**config.mk**
```make
export PLATFORM = ihp-sg13g2
export DESIGN_NAME = led_pattern_ctrl_flat
export DESIGN_NICKNAME = d
export VERILOG_FILES = /design/src/rtl/led_pattern_ctrl_if.sv /design/src/rtl/led_pattern_ctrl.sv /design/src/flat_wrapper.sv
export SDC_FILE = /design/constraint.sdc
export NUM_CORES = 1
export LEC_CHECK = 0
export BUFFER_PORTS_ARGS = -buffer_cell sg13g2_buf_2
export CAP_MARGIN = 0
export CORE_MARGIN = 20
export CORE_UTILIZATION = 64
export CTS_CLUSTER_DIAMETER = 80
export DETAILED_ROUTE_END_ITERATION = 8
export PLACE_DENSITY = 0.87
export RECOVER_POWER = 25
export SLEW_MARGIN = 5
export SYNTH_ARGS = -nofsm -noshare
export SYNTH_HDL_FRONTEND = slang
export SYNTH_SLANG_ARGS = --single-unit
```
**constraint.sdc**
```tcl
create_clock -name sys_clk -period 3.4 [get_ports sys_clk]
set_clock_uncertainty 0.05 [all_clocks]
set_input_delay 0.17 -clock sys_clk [delete_from_list [all_inputs] [get_ports sys_clk]]
set_output_delay 0.17 -clock sys_clk [all_outputs]
set_load 0.05 [all_outputs]
```
**src/rtl/led_pattern_ctrl_if.sv**
```systemverilog
// ---------------------------------------------------------------------------
// led_pattern_ctrl_if
//   Control and LED-drive bundle between board-status logic and the LED
//   pattern generator.
//   Signals:
//     enable     1         pattern runs when 1, LEDs dark when 0
//     mode       2         00 off, 01 blink, 10 alternate, 11 running
//     period_ms  PERIOD_W  half-period in ticks (0 behaves as 1)
//     led        N_LED     LED drive, 1 = on
//     step_o     1         one-cycle pulse on each pattern step
//   Modports:
//     master  status logic side (drives config, observes LEDs)
//     slave   pattern generator side
// ---------------------------------------------------------------------------
interface led_pattern_ctrl_if #(
  parameter int N_LED    = 4,
  parameter int PERIOD_W = 16
);
  logic                enable;
  logic [1:0]          mode;
  logic [PERIOD_W-1:0] period_ms;
  logic [N_LED-1:0]    led;
  logic                step_o;

  modport master (
    output enable,
    output mode,
    output period_ms,
    input  led,
    input  step_o
  );

  modport slave (
    input  enable,
    input  mode,
    input  period_ms,
    output led,
    output step_o
  );
endinterface

```
**src/rtl/led_pattern_ctrl.sv**
```systemverilog
// ---------------------------------------------------------------------------
// led_pattern_ctrl
//   Multi-channel LED pattern generator. A prescaler produces a tick every
//   TICK_CYCLES clocks; a tick counter produces a pattern step every
//   period_q ticks. Each step toggles the phase bit and rotates a one-hot
//   ring; the LED outputs decode phase/ring according to the latched mode.
//   Ports:
//     sys_clk  in   system clock
//     rst_n    in   asynchronous active-low reset
//     bus      slave modport of led_pattern_ctrl_if
//                (enable/mode/period_ms in, led/step_o out, outputs registered)
// ---------------------------------------------------------------------------
module led_pattern_ctrl #(
  parameter int N_LED       = 4,
  parameter int TICK_CYCLES = 50000,
  parameter int PERIOD_W    = 16
) (
  input logic                sys_clk,
  input logic                rst_n,
  led_pattern_ctrl_if.slave  bus
);

  localparam int PRE_W = (TICK_CYCLES > 1) ? $clog2(TICK_CYCLES) : 1;
  localparam logic [PRE_W-1:0]    PRE_LAST   = PRE_W'(TICK_CYCLES - 1);
  localparam logic [PRE_W-1:0]    PRE_ZERO   = {PRE_W{1'b0}};
  localparam logic [PRE_W-1:0]    PRE_ONE    = PRE_W'(1);
  localparam logic [PERIOD_W-1:0] PER_ZERO   = {PERIOD_W{1'b0}};
  localparam logic [PERIOD_W-1:0] PER_ONE    = PERIOD_W'(1);
  localparam logic [N_LED-1:0]    LED_ZERO   = {N_LED{1'b0}};
  localparam logic [N_LED-1:0]    LED_ONES   = {N_LED{1'b1}};
  localparam logic [N_LED-1:0]    RING_INIT  = {{(N_LED-1){1'b0}}, 1'b1};

  // Even-index channels set: the phase-0 pattern of alternate mode.
  function automatic logic [N_LED-1:0] even_mask();
    logic [N_LED-1:0] m;
    m = LED_ZERO;
    for (int i = 0; i < N_LED; i++) begin
      m[i] = (i % 2 == 0) ? 1'b1 : 1'b0;
    end
    return m;
  endfunction

  localparam logic [N_LED-1:0] EVEN_MASK = even_mask();

  // LED decode of a (mode, phase, ring) state.
  function automatic logic [N_LED-1:0] decode_led(
    input logic [1:0]       m,
    input logic             ph,
    input logic [N_LED-1:0] rg
  );
    logic [N_LED-1:0] v;
    case (m)
      2'b00:   v = LED_ZERO;
      2'b01:   v = ph ? LED_ONES : LED_ZERO;
      2'b10:   v = ph ? ~EVEN_MASK : EVEN_MASK;
      2'b11:   v = rg;
      default: v = LED_ZERO;
    endcase
    return v;
  endfunction

  logic [PRE_W-1:0]    pre_cnt_r,  pre_cnt_s;
  logic [PERIOD_W-1:0] ms_cnt_r,   ms_cnt_s;
  logic                phase_r,    phase_s;
  logic [N_LED-1:0]    ring_r,     ring_s;
  logic [1:0]          mode_q_r,   mode_q_s;
  logic [PERIOD_W-1:0] period_q_r, period_q_s;
  logic [N_LED-1:0]    led_r,      led_s;
  logic                step_r,     step_s;

  logic                tick_s;
  logic                step_now_s;
  logic [PERIOD_W-1:0] period_eff_s;

  // Tick/step detection and zero-period saturation of the requested period.
  always_comb begin
    tick_s       = (pre_cnt_r == PRE_LAST);
    step_now_s   = tick_s && (ms_cnt_r == (period_q_r - PER_ONE));
    period_eff_s = (bus.period_ms == PER_ZERO) ? PER_ONE : bus.period_ms;
  end

  // Next-state: idle clears everything and tracks config; run advances the
  // counters and only re-latches config on a step so a change never splits
  // a half-period.
  always_comb begin
    pre_cnt_s  = pre_cnt_r;
    ms_cnt_s   = ms_cnt_r;
    phase_s    = phase_r;
    ring_s     = ring_r;
    mode_q_s   = mode_q_r;
    period_q_s = period_q_r;
    led_s      = LED_ZERO;
    step_s     = 1'b0;

    if (!bus.enable) begin
      pre_cnt_s  = PRE_ZERO;
      ms_cnt_s   = PER_ZERO;
      phase_s    = 1'b0;
      ring_s     = RING_INIT;
      mode_q_s   = bus.mode;
      period_q_s = period_eff_s;
      led_s      = LED_ZERO;
      step_s     = 1'b0;
    end else begin
      pre_cnt_s = tick_s ? PRE_ZERO : (pre_cnt_r + PRE_ONE);

      if (tick_s) begin
        ms_cnt_s = step_now_s ? PER_ZERO : (ms_cnt_r + PER_ONE);
      end else begin
        ms_cnt_s = ms_cnt_r;
      end

      if (step_now_s) begin
        phase_s    = ~phase_r;
        ring_s     = {ring_r[N_LED-2:0], ring_r[N_LED-1]};
        mode_q_s   = bus.mode;
        period_q_s = period_eff_s;
        step_s     = 1'b1;
      end else begin
        step_s     = 1'b0;
      end

      // Decode from next-state values so LEDs change on the step edge itself.
      led_s = decode_led(mode_q_s, phase_s, ring_s);
    end
  end

  // State and output registers.
  always_ff @(posedge sys_clk or negedge rst_n) begin
    if (!rst_n) begin
      pre_cnt_r  <= PRE_ZERO;
      ms_cnt_r   <= PER_ZERO;
      phase_r    <= 1'b0;
      ring_r     <= RING_INIT;
      mode_q_r   <= 2'b00;
      period_q_r <= PER_ONE;
      led_r      <= LED_ZERO;
      step_r     <= 1'b0;
    end else begin
      pre_cnt_r  <= pre_cnt_s;
      ms_cnt_r   <= ms_cnt_s;
      phase_r    <= phase_s;
      ring_r     <= ring_s;
      mode_q_r   <= mode_q_s;
      period_q_r <= period_q_s;
      led_r      <= led_s;
      step_r     <= step_s;
    end
  end

  assign bus.led    = led_r;
  assign bus.step_o = step_r;

endmodule
```
**src/flat_wrapper.sv**
```systemverilog
// flat-port wrapper written by rule: the top's interface ports become plain ports
module led_pattern_ctrl_flat 
#(
  parameter int N_LED       = 4,
  parameter int TICK_CYCLES = 50000,
  parameter int PERIOD_W    = 16
)
  (sys_clk, rst_n, bus_enable, bus_mode, bus_period_ms, bus_led, bus_step_o);
  led_pattern_ctrl_if #(.N_LED(N_LED), .PERIOD_W(PERIOD_W)) bus_i ();
  input logic sys_clk;
  input logic rst_n;
  input wire logic [$bits(bus_i.enable)-1:0] bus_enable;
  input wire logic [$bits(bus_i.mode)-1:0] bus_mode;
  input wire logic [$bits(bus_i.period_ms)-1:0] bus_period_ms;
  output wire logic [$bits(bus_i.led)-1:0] bus_led;
  output wire logic [$bits(bus_i.step_o)-1:0] bus_step_o;
  assign bus_i.enable = bus_enable;
  assign bus_i.mode = bus_mode;
  assign bus_i.period_ms = bus_period_ms;
  assign bus_led = bus_i.led;
  assign bus_step_o = bus_i.step_o;
  led_pattern_ctrl #(.N_LED(N_LED), .TICK_CYCLES(TICK_CYCLES), .PERIOD_W(PERIOD_W)) u_core (.sys_clk(sys_clk), .rst_n(rst_n), .bus(bus_i));
endmodule
```
### Word level (Yosys, flattened, before mapping)

Cells that the tools add are included.

| storage, ports and cells | value |
|---|---|
| bits in registers | 60 |
| input port bits | 21 |
| output and inout port bits | 5 |
| logic and storage cells | 44 |

| cells by class | value |
|---|---|
| $add $sub $neg | 3 |
| equal/unequal tests | 7 |
| mux-type cells | 22 |
| bitwise logic cells | 1 |
| reduce and logical (&&, ||, !) cells | 3 |

Operator list:

| kind | count |
|---|---|
| $mux W16 | 8 |
| $add A16 B1 Y16 const B | 2 |
| $mux W4 | 5 |
| $eq A16 B16 Y1 | 1 |
| $eq A16 B16 Y1 const B | 1 |
| $logic_not A16 Y1 | 1 |
| $pmux W4 S4 | 1 |
| $sub A16 B1 Y16 const B | 1 |
| $mux W2 | 3 |
| $mux W1 | 5 |
| $eq A2 B2 Y1 const B | 2 |
| $ne A2 B1 Y1 const B | 2 |
| $eq A2 B1 Y1 const B | 1 |
| $logic_not A2 Y1 | 1 |
| $logic_and A1 B1 Y1 | 1 |
| $not A1 Y1 | 1 |

### Depth between registers and ports, before layout

Gate-level depths: netlist of run 1.

| logic depth | value |
|---|---|
| depth in word-level cells | 8 |
| mapped depth | 13 |
| mapped depth without buffers | 9 |

### Least setup slack after synthesis of run 1

Ideal clock, no wire load.

| path | value |
|---|---|
| kind | reg2reg |
| from | register u_core.pre_cnt_r[13] |
| to | register u_core.ms_cnt_r[15] |
| library setup time | 0.120 ns |
| data arrival time | 1.737 ns |
| required time | 3.230 ns |
| path slack | 1.493 ns |
| stages on the path, launching flop included | 11 |
| path buffers | 1 |
| clock period less this slack | 1.907 ns |
| cells stage by stage | dfrbpq_1 > or4_1 > nor4_2 > and3_2 > nand2b_2 > buf_8 > nand4_1 > nor4_2 > nand4_1 > xor2_1 > nor2_2 |

| between the ends | value |
|---|---|
| longest elaborated chain between the ends | 5 |
| elaborated cells between the ends (all ways) | 6 |
| those cells by class | eq/ne (2); mux (3); reduce/logical (1) |

RTL lines:

| item | line | text |
|---|---|---|
| start: declaration | led_pattern_ctrl.sv:62 | `logic [PRE_W-1:0] pre_cnt_r, pre_cnt_s;` |
| start signal: assignment | led_pattern_ctrl.sv:140 | `pre_cnt_r <= pre_cnt_s;` |
| $eq A16 B16 Y1 (*) | led_pattern_ctrl.sv:77 | `tick_s = (pre_cnt_r == PRE_LAST);` |
| $logic_and A1 B1 Y1 | led_pattern_ctrl.sv:78 | `step_now_s = tick_s && (ms_cnt_r == (period_q_r - PER_ONE));` |
| $mux W16 | led_pattern_ctrl.sv:108 | `ms_cnt_s = step_now_s ? PER_ZERO : (ms_cnt_r + PER_ONE);` |
| $mux W16 | led_pattern_ctrl.sv:107 | `if (tick_s) begin` |
| $mux W16 | led_pattern_ctrl.sv:95 | `if (!bus.enable) begin` |
| end signal: assignment | led_pattern_ctrl.sv:141 | `ms_cnt_r <= ms_cnt_s;` |
| end: declaration | led_pattern_ctrl.sv:63 | `logic [PERIOD_W-1:0] ms_cnt_r, ms_cnt_s;` |

Every way passes the cells marked *; elsewhere a longest branch is shown, timed or not. The select of a mux whose other input is x is not followed.
A chain may end at the register's enable or synchronous reset.

### Final worst setup path of run 1

| path | value |
|---|---|
| from | register u_core.period_q_r[0] |
| to | register u_core.period_q_r[4] |

| between the ends | value |
|---|---|
| longest elaborated chain between the ends | 4 |

RTL lines:

| item | line | text |
|---|---|---|
| start: declaration | led_pattern_ctrl.sv:67 | `logic [PERIOD_W-1:0] period_q_r, period_q_s;` |
| start signal: assignment | led_pattern_ctrl.sv:145 | `period_q_r <= period_q_s;` |
| $sub A16 B1 Y16 | led_pattern_ctrl.sv:78 |  |
| $eq A16 B16 Y1 | led_pattern_ctrl.sv:78 |  |
| $logic_and A1 B1 Y1 | led_pattern_ctrl.sv:78 |  |
| $ne A2 B1 Y1 (no source line) | -- |  |

No other way between the ends.

==> metrics.md, run 1 <==
| Metric | Value |
|---|---|
| Switching power | `0.2782 mW` |
| # Post-CTS Setup Buffers | `0` |
| Cell taking the most area after synthesis | `dfrbpq_1` |
| Gr usage total | `8.608%` |
| IO buf count | `25` |
| H-Tree Depth | `4` |
| Antenna violations before repair | `0` |
| Max-cap viol count | `0` |
| Largest cells by area after synthesis | `dfrbpq_1 (49%), mux2_1 (9.1%), xnor2_1 (5.8%)` |
| Remaining DRCs | `0` |
| Final Slew Violations | `0` |
| Status | `finished, violations left` |
| Vias in the first global route | `2,698` |
| Dpl cell area | `6251 sq um` |
| Initial DRC Count | `239` |
| Via count | `2,705` |
| Crit start category | `register` |
| Synthesis-stage register bit count | `60` |
| TritonCTS buffer count | `17` |
| Largest net degree at the start of global routing | `17` |
| Final setup margin | `0.7041 ns` |
| Hold Vio Cnt, Final | `0` |
| Hold buffer count at CTS | `14` |
| Total power | `1.671 mW` |
| Initial Utilization | `68.60%` |
| I/O pin cnt | `26` |
| RSZ-0062 raised after global routing | `false` |
| Worst slew margin | `81.94%` |
| Clk sink count | `60` |
| WS Path Type | `reg -> reg` |
| Routability Congestion | `0.5053` |
| Cell-internal power | `1.393 mW` |
| N_diodes | `0` |
| Yosys top cell area share | `49.20%` |
| Post-Syn Area | `5975 sq um` |
| Layout Area Growth over Synthesis | `16.00%` |
| Yosys cell types | `33` |
| Fmax | `370.9 MHz` |
| Dpl ws | `0.9094 ns` |
| First-pass GRT wire length | `17,420 um` |
| Clock power frac | `33.5%` |
| Leakage dissipation | `162.6 nW` |
| Final-stage net count | `424` |
| Switching share of power | `16.65%` |
| Resized cells post-CTS | `0` |
| Fill count | `326` |
| Root buffer cell | `buf_4` |
| Max Root-Sink Buffers | `2` |
| Well Taps | `0` |
| PwrDens | `241.2 nW/um^2` |
| TritonCTS clock tree | `done` |
| Cell with the most instances after synthesis | `dfrbpq_1` |
| Seq/Total Area, Yosys | `49.20%` |
| Reg clk slew, reported paths | `0.03 ns` |
| Post-Syn Instances | `331` |
| Violated checks | `max-fanout violations` |
| Reg power frac | `59.8%` |
| Total wire length | `11,420 um` |
| Worst-path maximum fanout | `8` |
| Final setup viols | `0` |
| Fin crit share | `79.29%` |
| Hold WS | `0.02822 ns` |
| CP Data Required Time | `3.56 ns` |
| Die height | `136.6 um` |
| Row count | `24` |
| Worst IR Drop VDD | `0.002600 V` |
| Comb pwr share | `6.7%` |
| Worst Tran Pin Value | `0.4528 ns` |
| Final Cell Area | `6931 sq um` |
| Ys flop type | `dfrbpq_1` |
| Die area | `18,670 sq um` |
| Drt pass-1 iters | `4` |
| Share of cells above drive strength 1 | `10.62%` |
| Hpwl dp | `7449 um` |
| Worst skew pair latency | `0.33 ns` |
| Worst Path Arrival | `2.86 ns` |
| Post-DRT Antenna Nets | `0` |
| DR WL/cell | `28.20 um` |
| DIE WIDTH | `136.6 um` |
| Post-layout min period | `2.696 ns` |
| CORE AREA | `8709 sq um` |
| Final TNS setup | `0 ns` |
| DR vias/cell | `6.679` |
| Synth top cells by count | `dfrbpq_1 (60), mux2_1 (30), nor2_1 (30), and2_1 (26), xnor2_1 (24)` |
| Syn_area_per_cell | `18.05 sq um` |
| Yosys Warn Count | `1` |
| Grt ovf | `0` |
| Hold Crit Class | `in -> reg` |
| Max-fanout violation count | `1` |
| Syn Nets | `352` |
| CP endpoint kind | `register` |
-- stage by stage --
step / utilization, % / std cells
after floorplan: - / 331
after global placement: 71.77 / 367
after detailed placement: 71.77 / 367
after CTS: 79.15 / 402
after global routing: 79.58 / 405
final: 79.58 / 405
-- final cells by class --
type / count / area (sq um) / area share, %
sequential: 60 / 2939 / 42.41
multi-input combinational: 250 / 2870 / 41.41
timing repair buffer: 64 / 653.2 / 9.424
clock buffer: 17 / 391.9 / 5.654
inverter: 10 / 54.43 / 0.7853
clock inverter: 4 / 21.77 / 0.3141
-- per-layer routing --
metal	part of all wire [%]	global-route usage, %	wire (um)	up-vias
Metal1	-	-	-	1336
Metal2	52	23.16	5979	1226
Metal3	38	11.92	4378	137
Metal4	8.9	0.8464	1017	6
Metal5	0.39	0	44	-
-- critical path: stages (launching register included) --
cell and delay (ns):
dfrbpq_1 0.22, nor2b_1 0.25, and3_1 0.22, buf_1 0.17, nand4_1 0.19, xnor2_1 0.18
nor3_1 0.13, nand4_1 0.23, nand2_1 0.21, buf_1 0.16, buf_1 0.18, buf_1 0.21
mux2_1 0.19
-- registers in the layout (all words and copies together), names as in the netlist --
name,cells
u_core.mode_q_r,2
u_core.pre_cnt_r,16
u_core.period_q_r,16
u_core.bus.led,4
u_core.phase_r,1
u_core.bus.step_o,1
u_core.ms_cnt_r,16
u_core.ring_r,4
-- layout by cell type (no fill, tap or decap), types with 2 or more instances in the layout --
cell,n
nor3_1,11
xor2_1,19
and4_1,3
a21oi_1,2
dlygate4sd3_1,17
nand3b_1,2
inv_1,14
nor4_1,6
and3_1,3
nor2_1,30
a21o_1,6
mux2_1,30
buf_1,28
dfrbpq_1,60
buf_2,19
nand2_1,15
nor2b_1,21
or2_1,2
nand4_1,15
xnor2_1,24
nor4_2,2
o21ai_1,8
and2_1,26
nand3_1,17
buf_8,16
-- power by group through the flow --
stage               registers, mW  clock network, mW  logic [mW]
floorplan                    1.00                  0      0.0617
global placement             1.00                  0      0.0938
detailed placement           1.01                  0      0.0973
CTS                         0.997              0.558       0.108
global route                 1.00              0.597       0.121
finish                      0.999              0.560       0.113
-- kinds of logic (layout without fill, tap and decap cells) --
| family | Yosys count | count (layout) | synth area share (%) |
|---|---|---|---|
| flip-flops | 60 | 60 | 49.20 |
| buffers and inverters | 21 | 95 | 2.763 |
| multiplexers | 31 | 31 | 9.748 |
| AND/OR/NAND/NOR | 160 | 160 | 25.05 |
| AO/OA/AOI/OAI | 16 | 16 | 2.794 |
| XOR/XNOR | 43 | 43 | 10.45 |
-- worst paths after layout --
| check | start | end | slack (ns) | depth (start not counted) |
|---|---|---|---|---|
| max | u_core.period_q_r[0]$_DFFE_PN1P_ | u_core.period_q_r[4]$_DFFE_PN0P_ | 0.70 | 12 |
| min | bus_mode[0] | u_core.mode_q_r[0]$_DFF_PN0_ | 0.03 | 2 |
| max reg2reg | u_core.period_q_r[0]$_DFFE_PN1P_ | u_core.period_q_r[4]$_DFFE_PN0P_ | 0.70 | 12 |
| min reg2reg | u_core.pre_cnt_r[0]$_DFF_PN0_ | u_core.pre_cnt_r[0]$_DFF_PN0_ | 0.27 | 1 |
| max in group asynchronous | rst_n | u_core.period_q_r[14]$_DFFE_PN0P_ | 2.10 | 5 |
| min in group asynchronous | rst_n | u_core.ring_r[1]$_DFF_PN0_ | 0.44 | 2 |
No activity file was read; power rests on OpenSTA's default activity.
==> run 2: changes to the inputs <==
Settings changed: CORE_UTILIZATION 64 to 54, PLACE_DENSITY 0.87 to 0.78.
Clock period 3.4 ns to 2.42 ns, I/O delays scaled along.
==> run 2 against run 1 <==
The flow still finishes with violations (max-fanout violations). Sequential power rose by 40%. Sequential cell count unchanged. Routed wire length decreased by 15%. Die area up 13%. Clock power increased by 37%.
==> metrics.md, run 2 (synthesis gave the netlist of run 1 again) <==
| Metric | Value |
|---|---|
| CP max-delay cell | `nor4_1 (was nor2b_1)` |
| WS Path Type | `reg -> reg (unchanged)` |
| Drt pass-1 iters | `4 (unchanged)` |
| DIE WIDTH | `145.2 um (was 136.6 um)` |
| Status | `finished, violations left (unchanged)` |
| Post-DRT Antenna Nets | `0 (unchanged)` |
| Most frequent CP cell | `nand4_1 (was buf_1)` |
| Antenna violations before repair | `0 (unchanged)` |
| Reg clk slew, reported paths | `0.03 ns (about the same)` |
| Clk sink count | `60 (unchanged)` |
| Crit path launch | `u_core.period_q_r[6]$_DFFE_PN0P_ (was u_core.period_q_r[0]$_DFFE_PN1P_)` |
| Die area | `21,080 sq um (was 18,670 sq um)` |
| Final-stage net count | `428 (was 424)` |
| IO buf count | `25 (unchanged)` |
| Final Slew Violations | `0 (unchanged)` |
| Top Registers | `u_core.ms_cnt_r: 16 flops, u_core.period_q_r: 16 flops, u_core.pre_cnt_r: 16 flops (unchanged)` |
| Resized cells post-CTS | `0 (unchanged)` |
| First-pass GRT wire length | `15,510 um (was 17,420 um)` |
| Post-layout min period | `2.154 ns (was 2.696 ns)` |
| Max stage delay on crit path | `0.28 ns (was 0.25 ns)` |
| Routability Congestion | `0.5245 (was 0.5053)` |
| # Post-CTS Setup Buffers | `0 (unchanged)` |
| Worst r2r src | `u_core.period_q_r[6]$_DFFE_PN0P_ (was u_core.period_q_r[0]$_DFFE_PN1P_)` |
| Final TNS setup | `0 ns (unchanged)` |
| PwrDens | `332.8 nW/um^2 (was 241.2 nW/um^2)` |
| Hold Vio Cnt, Final | `0 (unchanged)` |
| Hold buffer count at CTS | `20 (was 14)` |
| CP Data Required Time | `2.58 ns (was 3.56 ns)` |
| TritonCTS clock tree | `done (unchanged)` |
| RSZ-0062 raised after global routing | `false (unchanged)` |
| Hpwl dp | `6909 um (was 7449 um)` |
| Max Root-Sink Buffers | `2 (unchanged)` |
| Violated checks | `max-fanout violations (unchanged)` |
| Share of cells above drive strength 1 | `10.51% (was 10.62%)` |
| Commonest non-fill, non-tap cell in the layout | `dfrbpq_1 (unchanged)` |
| Initial DRC Count | `132 (was 239)` |
| Via count | `2,459 (was 2,705)` |
| Fill count | `496 (was 326)` |
| Worst skew pair latency | `0.33 ns (about the same)` |
| Well Taps | `0 (unchanged)` |
| Worst Tran Pin Value | `0.3906 ns (was 0.4528 ns)` |
| Worst-path maximum fanout | `8 (unchanged)` |
| CORE AREA | `10,680 sq um (was 8709 sq um)` |
| CP endpoint kind | `register (unchanged)` |
| Crit start category | `register (unchanged)` |
| Dpl cell area | `6261 sq um (was 6251 sq um)` |
| Leakage dissipation | `280.2 nW (was 162.6 nW)` |
| Vias in the first global route | `2,514 (was 2,698)` |
| Largest net degree at the start of global routing | `17 (unchanged)` |
| Max-fanout violation count | `1 (unchanged)` |
| Fin crit share | `89.00% (was 79.29%)` |
| Final setup viols | `0 (unchanged)` |
| Initial Utilization | `55.95% (was 68.60%)` |
| Worst slew margin | `84.42% (was 81.94%)` |
| Most frequent cells in the layout | `dfrbpq_1 (60), nor2_1 (30), mux2_1 (30), buf_1 (28), and2_1 (26) (unchanged)` |
| DR vias/cell | `6.012 (was 6.679)` |
| Worst Path Arrival | `2.32 ns (was 2.86 ns)` |
| Root buffer cell | `buf_4 (unchanged)` |
| H-Tree Depth | `4 (unchanged)` |
| TritonCTS buffer count | `17 (unchanged)` |
| Final Cell Area | `6987 sq um (was 6931 sq um)` |
| DR WL/cell | `23.61 um (was 28.20 um)` |
| Total wire length | `9658 um (was 11,420 um)` |
| Hold Crit Class | `reg -> reg (was in -> reg)` |
| Worst IR Drop VDD | `0.003764 V (was 0.002600 V)` |
| Gr usage total | `6.462% (was 8.608%)` |
| Hold_sp | `u_core.pre_cnt_r[0]$_DFF_PN0_ (was bus_mode[0])` |
| Grt ovf | `0 (unchanged)` |
| N_diodes | `0 (unchanged)` |
| Layout Area Growth over Synthesis | `16.94% (was 16.00%)` |
| Critical path, cell by cell | `or2_1, nor4_1, nand4_1, xnor2_1, nor3_1, nand4_1, buf_1, mux2_1, and2_1, a21o_1 (was nor2b_1, and3_1, buf_1, nand4_1, xnor2_1, nor3_1, nand4_1, nand2_1, buf_1, buf_1, buf_1, mux2_1)` |
| I/O pin cnt | `26 (unchanged)` |
| Die height | `145.2 um (was 136.6 um)` |
| Remaining DRCs | `0 (unchanged)` |
| Fmax | `464.3 MHz (was 370.9 MHz)` |
| Row count | `27 (was 24)` |
| Max-cap viol count | `0 (unchanged)` |
[run 2: changes by cell type in the layout (fill, tap and decap cells not counted), sizes merged]
cell         delta
dlygate4sd3     +3
buf             +1
[run 2: cell type report]
| type | count | area [sq um] | share of cell area [%] |
|---|---|---|---|
| inverters | 10 | 54.43 | 0.7790 |
| clock buffers | 17 | 391.9 | 5.609 |
| repair buffers | 68 | 711.2 | 10.18 |
| clock inverters | 4 | 21.77 | 0.3116 |
| multi-input cells | 250 | 2869 | 41.05 |
| flip-flops and latches | 60 | 2939 | 42.07 |
[run 2: power by group]
group	switching, mW	internal [mW]
combinational	0.0727	0.0839
sequential	0.0251	1.37
clock	0.268	0.501
[run 2: final timing paths]
check / slack, ns / end / cells past startpoint
setup / recovery: 0.27 / u_core.bus.led[3]$_DFF_PN0_ / 10
hold / removal: 0.26 / u_core.pre_cnt_r[0]$_DFF_PN0_ / 1
setup reg to reg: 0.27 / u_core.bus.led[3]$_DFF_PN0_ / 10
hold reg to reg: 0.26 / u_core.pre_cnt_r[0]$_DFF_PN0_ / 1
max in group asynchronous: 1.32 / u_core.mode_q_r[0]$_DFF_PN0_ / 4
min in group asynchronous: 0.44 / u_core.pre_cnt_r[10]$_DFF_PN0_ / 2
[run 2: layer usage]
| layer | part of all wire (%) | wire length [um] | track usage (%) | up-vias |
|---|---|---|---|---|
| Metal5 | 0 | 0 | 0 | - |
| Metal4 | 1.4 | 139 | 0 | 0 |
| Metal3 | 42 | 4088 | 9.791 | 27 |
| Metal2 | 56 | 5430 | 16.92 | 1096 |
| Metal1 | - | - | - | 1336 |
[run 2: worst max-delay path: cells and delay by family, from the launching register on]
family	cells	cell delay (ns)
simple gates	6	1.10
buf+inv	1	0.24
flops	1	0.23
mux	1	0.18
xor+xnor	1	0.14
compound gates	1	0.10
[run 2: stage by stage]
step                      setup slack [ns]  hold WS (ns)  instances  util (%)  total power, mW
after detailed placement            0.3202        0.2476        368     58.63            1.547
after global placement              0.3903        0.2441        368     58.63            1.543
after floorplan                     0.5126        0.1666        331         -            1.496
after global routing               0.05963        0.2775        409     65.43            2.396
after CTS                           0.2856        0.2599        409     65.56            2.338
final                               0.2661        0.2598        409     65.43            2.325
==> run 3: changes to the inputs <==
Settings changed: MAX_ROUTING_LAYER set to Metal4, PLACE_DENSITY 0.78 to 0.88.
==> run 3 against run 2 <==
The flow still finishes with violations (max-fanout violations). Register-to-register slack worse by 0.12 ns. Fmax down 5.3%. Hold slack worse by 0.19 ns. Sequential share of layout area about the same. Critical path depth up 2. First-iteration DRC count up 58%. Non-clock buffer count unchanged. Utilization about the same. Design area about the same. Total power up 1.0%. Largest cell class unchanged.
==> metrics.md, run 3 (synthesis gave the netlist of run 1 again) <==
| Metric | Value |
|---|---|
| Hpwl dp | `7561 um (was 6909 um)` |
| Max Root-Sink Buffers | `2 (unchanged)` |
| Crit start category | `register (unchanged)` |
| I/O pin cnt | `26 (unchanged)` |
| Max stage delay on crit path | `0.23 ns (was 0.28 ns)` |
| Most frequent cells in the layout | `dfrbpq_1 (60), nor2_1 (30), mux2_1 (30), buf_1 (29), and2_1 (26) (was dfrbpq_1 (60), nor2_1 (30), mux2_1 (30), buf_1 (28), and2_1 (26))` |
| Hold Vio Cnt, Final | `0 (unchanged)` |
| CP Data Required Time | `2.58 ns (about the same)` |
| Total power | `2.349 mW (was 2.325 mW)` |
| Max-fanout violation count | `1 (unchanged)` |
| Critical path, cell by cell | `nor2b_1, and3_1, buf_1, nand4_1, o21ai_1, a21o_1, nand4_1, buf_1, buf_1, mux2_1, nor2b_1, a21o_1 (was or2_1, nor4_1, nand4_1, xnor2_1, nor3_1, nand4_1, buf_1, mux2_1, and2_1, a21o_1)` |
| Fill count | `475 (was 496)` |
| Row count | `27 (unchanged)` |
| Placed cell count | `369 (was 368)` |
| WP buf/inv | `3 (was 1)` |
| Largest net degree at the start of global routing | `17 (unchanged)` |
| TritonCTS clock tree | `done (unchanged)` |
| Worst Path Arrival | `2.44 ns (was 2.32 ns)` |
| Worst IR Drop VDD | `0.004637 V (was 0.003764 V)` |
| DIE WIDTH | `145.2 um (unchanged)` |
| Worst skew pair latency | `0.34 ns (was 0.33 ns)` |
| Post-layout min period | `2.274 ns (was 2.154 ns)` |
| CORE AREA | `10,680 sq um (unchanged)` |
| Routability Congestion | `0.6374 (was 0.5245)` |
| DR vias/cell | `6.831 (was 6.012)` |
| Status | `finished, violations left (unchanged)` |
| H-Tree Depth | `4 (unchanged)` |
| Fin crit share | `93.96% (was 89.00%)` |
| Hold Crit Class | `in -> reg (was reg -> reg)` |
| # Post-CTS Setup Buffers | `0 (unchanged)` |
| Most frequent CP cell | `buf_1 (was nand4_1)` |
| CP max-delay cell | `nor2b_1 (was nor4_1)` |
| Worst path top cell family by delay | `simple AND/OR/NAND/NOR gates (unchanged)` |
| N_diodes | `0 (unchanged)` |
| Gr usage total | `10.67% (was 6.462%)` |
| Final Slew Violations | `0 (unchanged)` |
| RSZ-0062 raised after global routing | `false (unchanged)` |
| PwrDens | `336.1 nW/um^2 (was 332.8 nW/um^2)` |
| CP endpoint kind | `register (unchanged)` |
| Grt ovf | `0 (unchanged)` |
| Max-cap viol count | `0 (unchanged)` |
| Post-DRT Antenna Nets | `0 (unchanged)` |
| Initial DRC Count | `209 (was 132)` |
| Well Taps | `0 (unchanged)` |
| Commonest non-fill, non-tap cell in the layout | `dfrbpq_1 (unchanged)` |
| Final setup viols | `0 (unchanged)` |
| Final TNS setup | `0 ns (unchanged)` |
| Layout Area Growth over Synthesis | `17.01% (was 16.94%)` |
| Reg clk slew, reported paths | `0.03 ns (about the same)` |
| Root buffer cell | `buf_4 (unchanged)` |
| Share of cells above drive strength 1 | `11.00% (was 10.51%)` |
| Die height | `145.2 um (unchanged)` |
| Worst-path maximum fanout | `7 (was 8)` |
| Top Registers | `u_core.ms_cnt_r: 16 flops, u_core.period_q_r: 16 flops, u_core.pre_cnt_r: 16 flops (unchanged)` |
| Worst Tran Pin Value | `0.4084 ns (was 0.3906 ns)` |
| Die area | `21,080 sq um (unchanged)` |
| Remaining DRCs | `0 (unchanged)` |
| Hold WS | `0.06657 ns (was 0.2598 ns)` |
| Initial Utilization | `55.95% (unchanged)` |
| Final-stage net count | `428 (unchanged)` |
| IO buf count | `25 (unchanged)` |
| WS Path Type | `reg -> reg (unchanged)` |
| Worst slew margin | `83.71% (was 84.42%)` |
| Finished Layout Cells | `409 (unchanged)` |
| Clk sink count | `60 (unchanged)` |
| Leakage dissipation | `284.4 nW (was 280.2 nW)` |
| First-pass GRT wire length | `18,020 um (was 15,510 um)` |
| Drt pass-1 iters | `4 (unchanged)` |
| Via count | `2,794 (was 2,459)` |
| Total wire length | `11,410 um (was 9658 um)` |
| Violated checks | `max-fanout violations (unchanged)` |
| DR WL/cell | `27.89 um (was 23.61 um)` |
| TritonCTS buffer count | `17 (unchanged)` |
| Fmax | `439.8 MHz (was 464.3 MHz)` |
| Antenna violations before repair | `0 (unchanged)` |
| Vias in the first global route | `2,717 (was 2,514)` |
-- run 3: final timing paths --
check,startpoint,endpoint,slack [ns],depth (start not counted)
setup / recovery,u_core.period_q_r[0]$_DFFE_PN1P_,u_core.bus.led[1]$_DFF_PN0_,0.15,12
hold / removal,bus_enable,u_core.pre_cnt_r[3]$_DFF_PN0_,0.07,3
setup reg to reg,u_core.period_q_r[0]$_DFFE_PN1P_,u_core.bus.led[1]$_DFF_PN0_,0.15,12
hold reg to reg,u_core.pre_cnt_r[0]$_DFF_PN0_,u_core.pre_cnt_r[0]$_DFF_PN0_,0.25,1
max in group asynchronous,rst_n,u_core.ms_cnt_r[10]$_DFFE_PN0P_,1.15,5
min in group asynchronous,rst_n,u_core.pre_cnt_r[8]$_DFF_PN0_,0.34,2
-- run 3: area by class of cell --
class	count	area, sq um	share of cell area (%)
clock buffers	17	391.9	5.606
repair buffers	68	702.2	10.04
clock inverters	4	21.77	0.3114
multi-input cells	250	2881	41.21
flip-flops and latches	60	2939	42.05
inverters	10	54.43	0.7786
-- run 3: repair_timing --
action | 4_1_cts | 5_1_grt
hold buffers | 19 | 0
endpoints found under the setup margin | 0 | 11
hold endpoints to repair | 20 | 0
gates resized for setup | 0 | 2
-- run 3: through the flow --
stage / instance area (sq um) / setup WS [ns] / util [%]
after CTS: 6989 / 0.1877 / 65.44
after detailed placement: 6265 / 0.2236 / 58.66
final: 6991 / 0.1461 / 65.46
after global routing: 6991 / 0.01980 / 65.46
after global placement: 6265 / 0.3577 / 58.66
after floorplan: 5975 / 0.5126 / -
-- run 3: power breakdown --
group          total, mW  switching, mW  internal, mW
registers           1.40         0.0276          1.37
logic              0.162         0.0789        0.0830
clock network      0.786          0.283         0.502
-- run 3: worst register-to-register path, stage delays in order, from the launching register on --
cell,delay [ns]
dfrbpq_1,0.20
nor2b_1,0.23
and3_1,0.23
buf_1,0.18
nand4_1,0.17
o21ai_1,0.07
a21o_1,0.14
nand4_1,0.17
buf_1,0.15
buf_1,0.16
mux2_1,0.16
nor2b_1,0.11
a21o_1,0.12
-- run 3: routing by layer --
metal / vias to the layer above / GRT usage, % / share of wire, % / routed length [um]
Metal4: 0 / 0.2405 / 8.0 / 908
Metal5: - / - / 0 / 0
Metal2: 1310 / 21.82 / 54 / 6156
Metal1: 1339 / - / - / -
Metal3: 145 / 10.12 / 38 / 4339
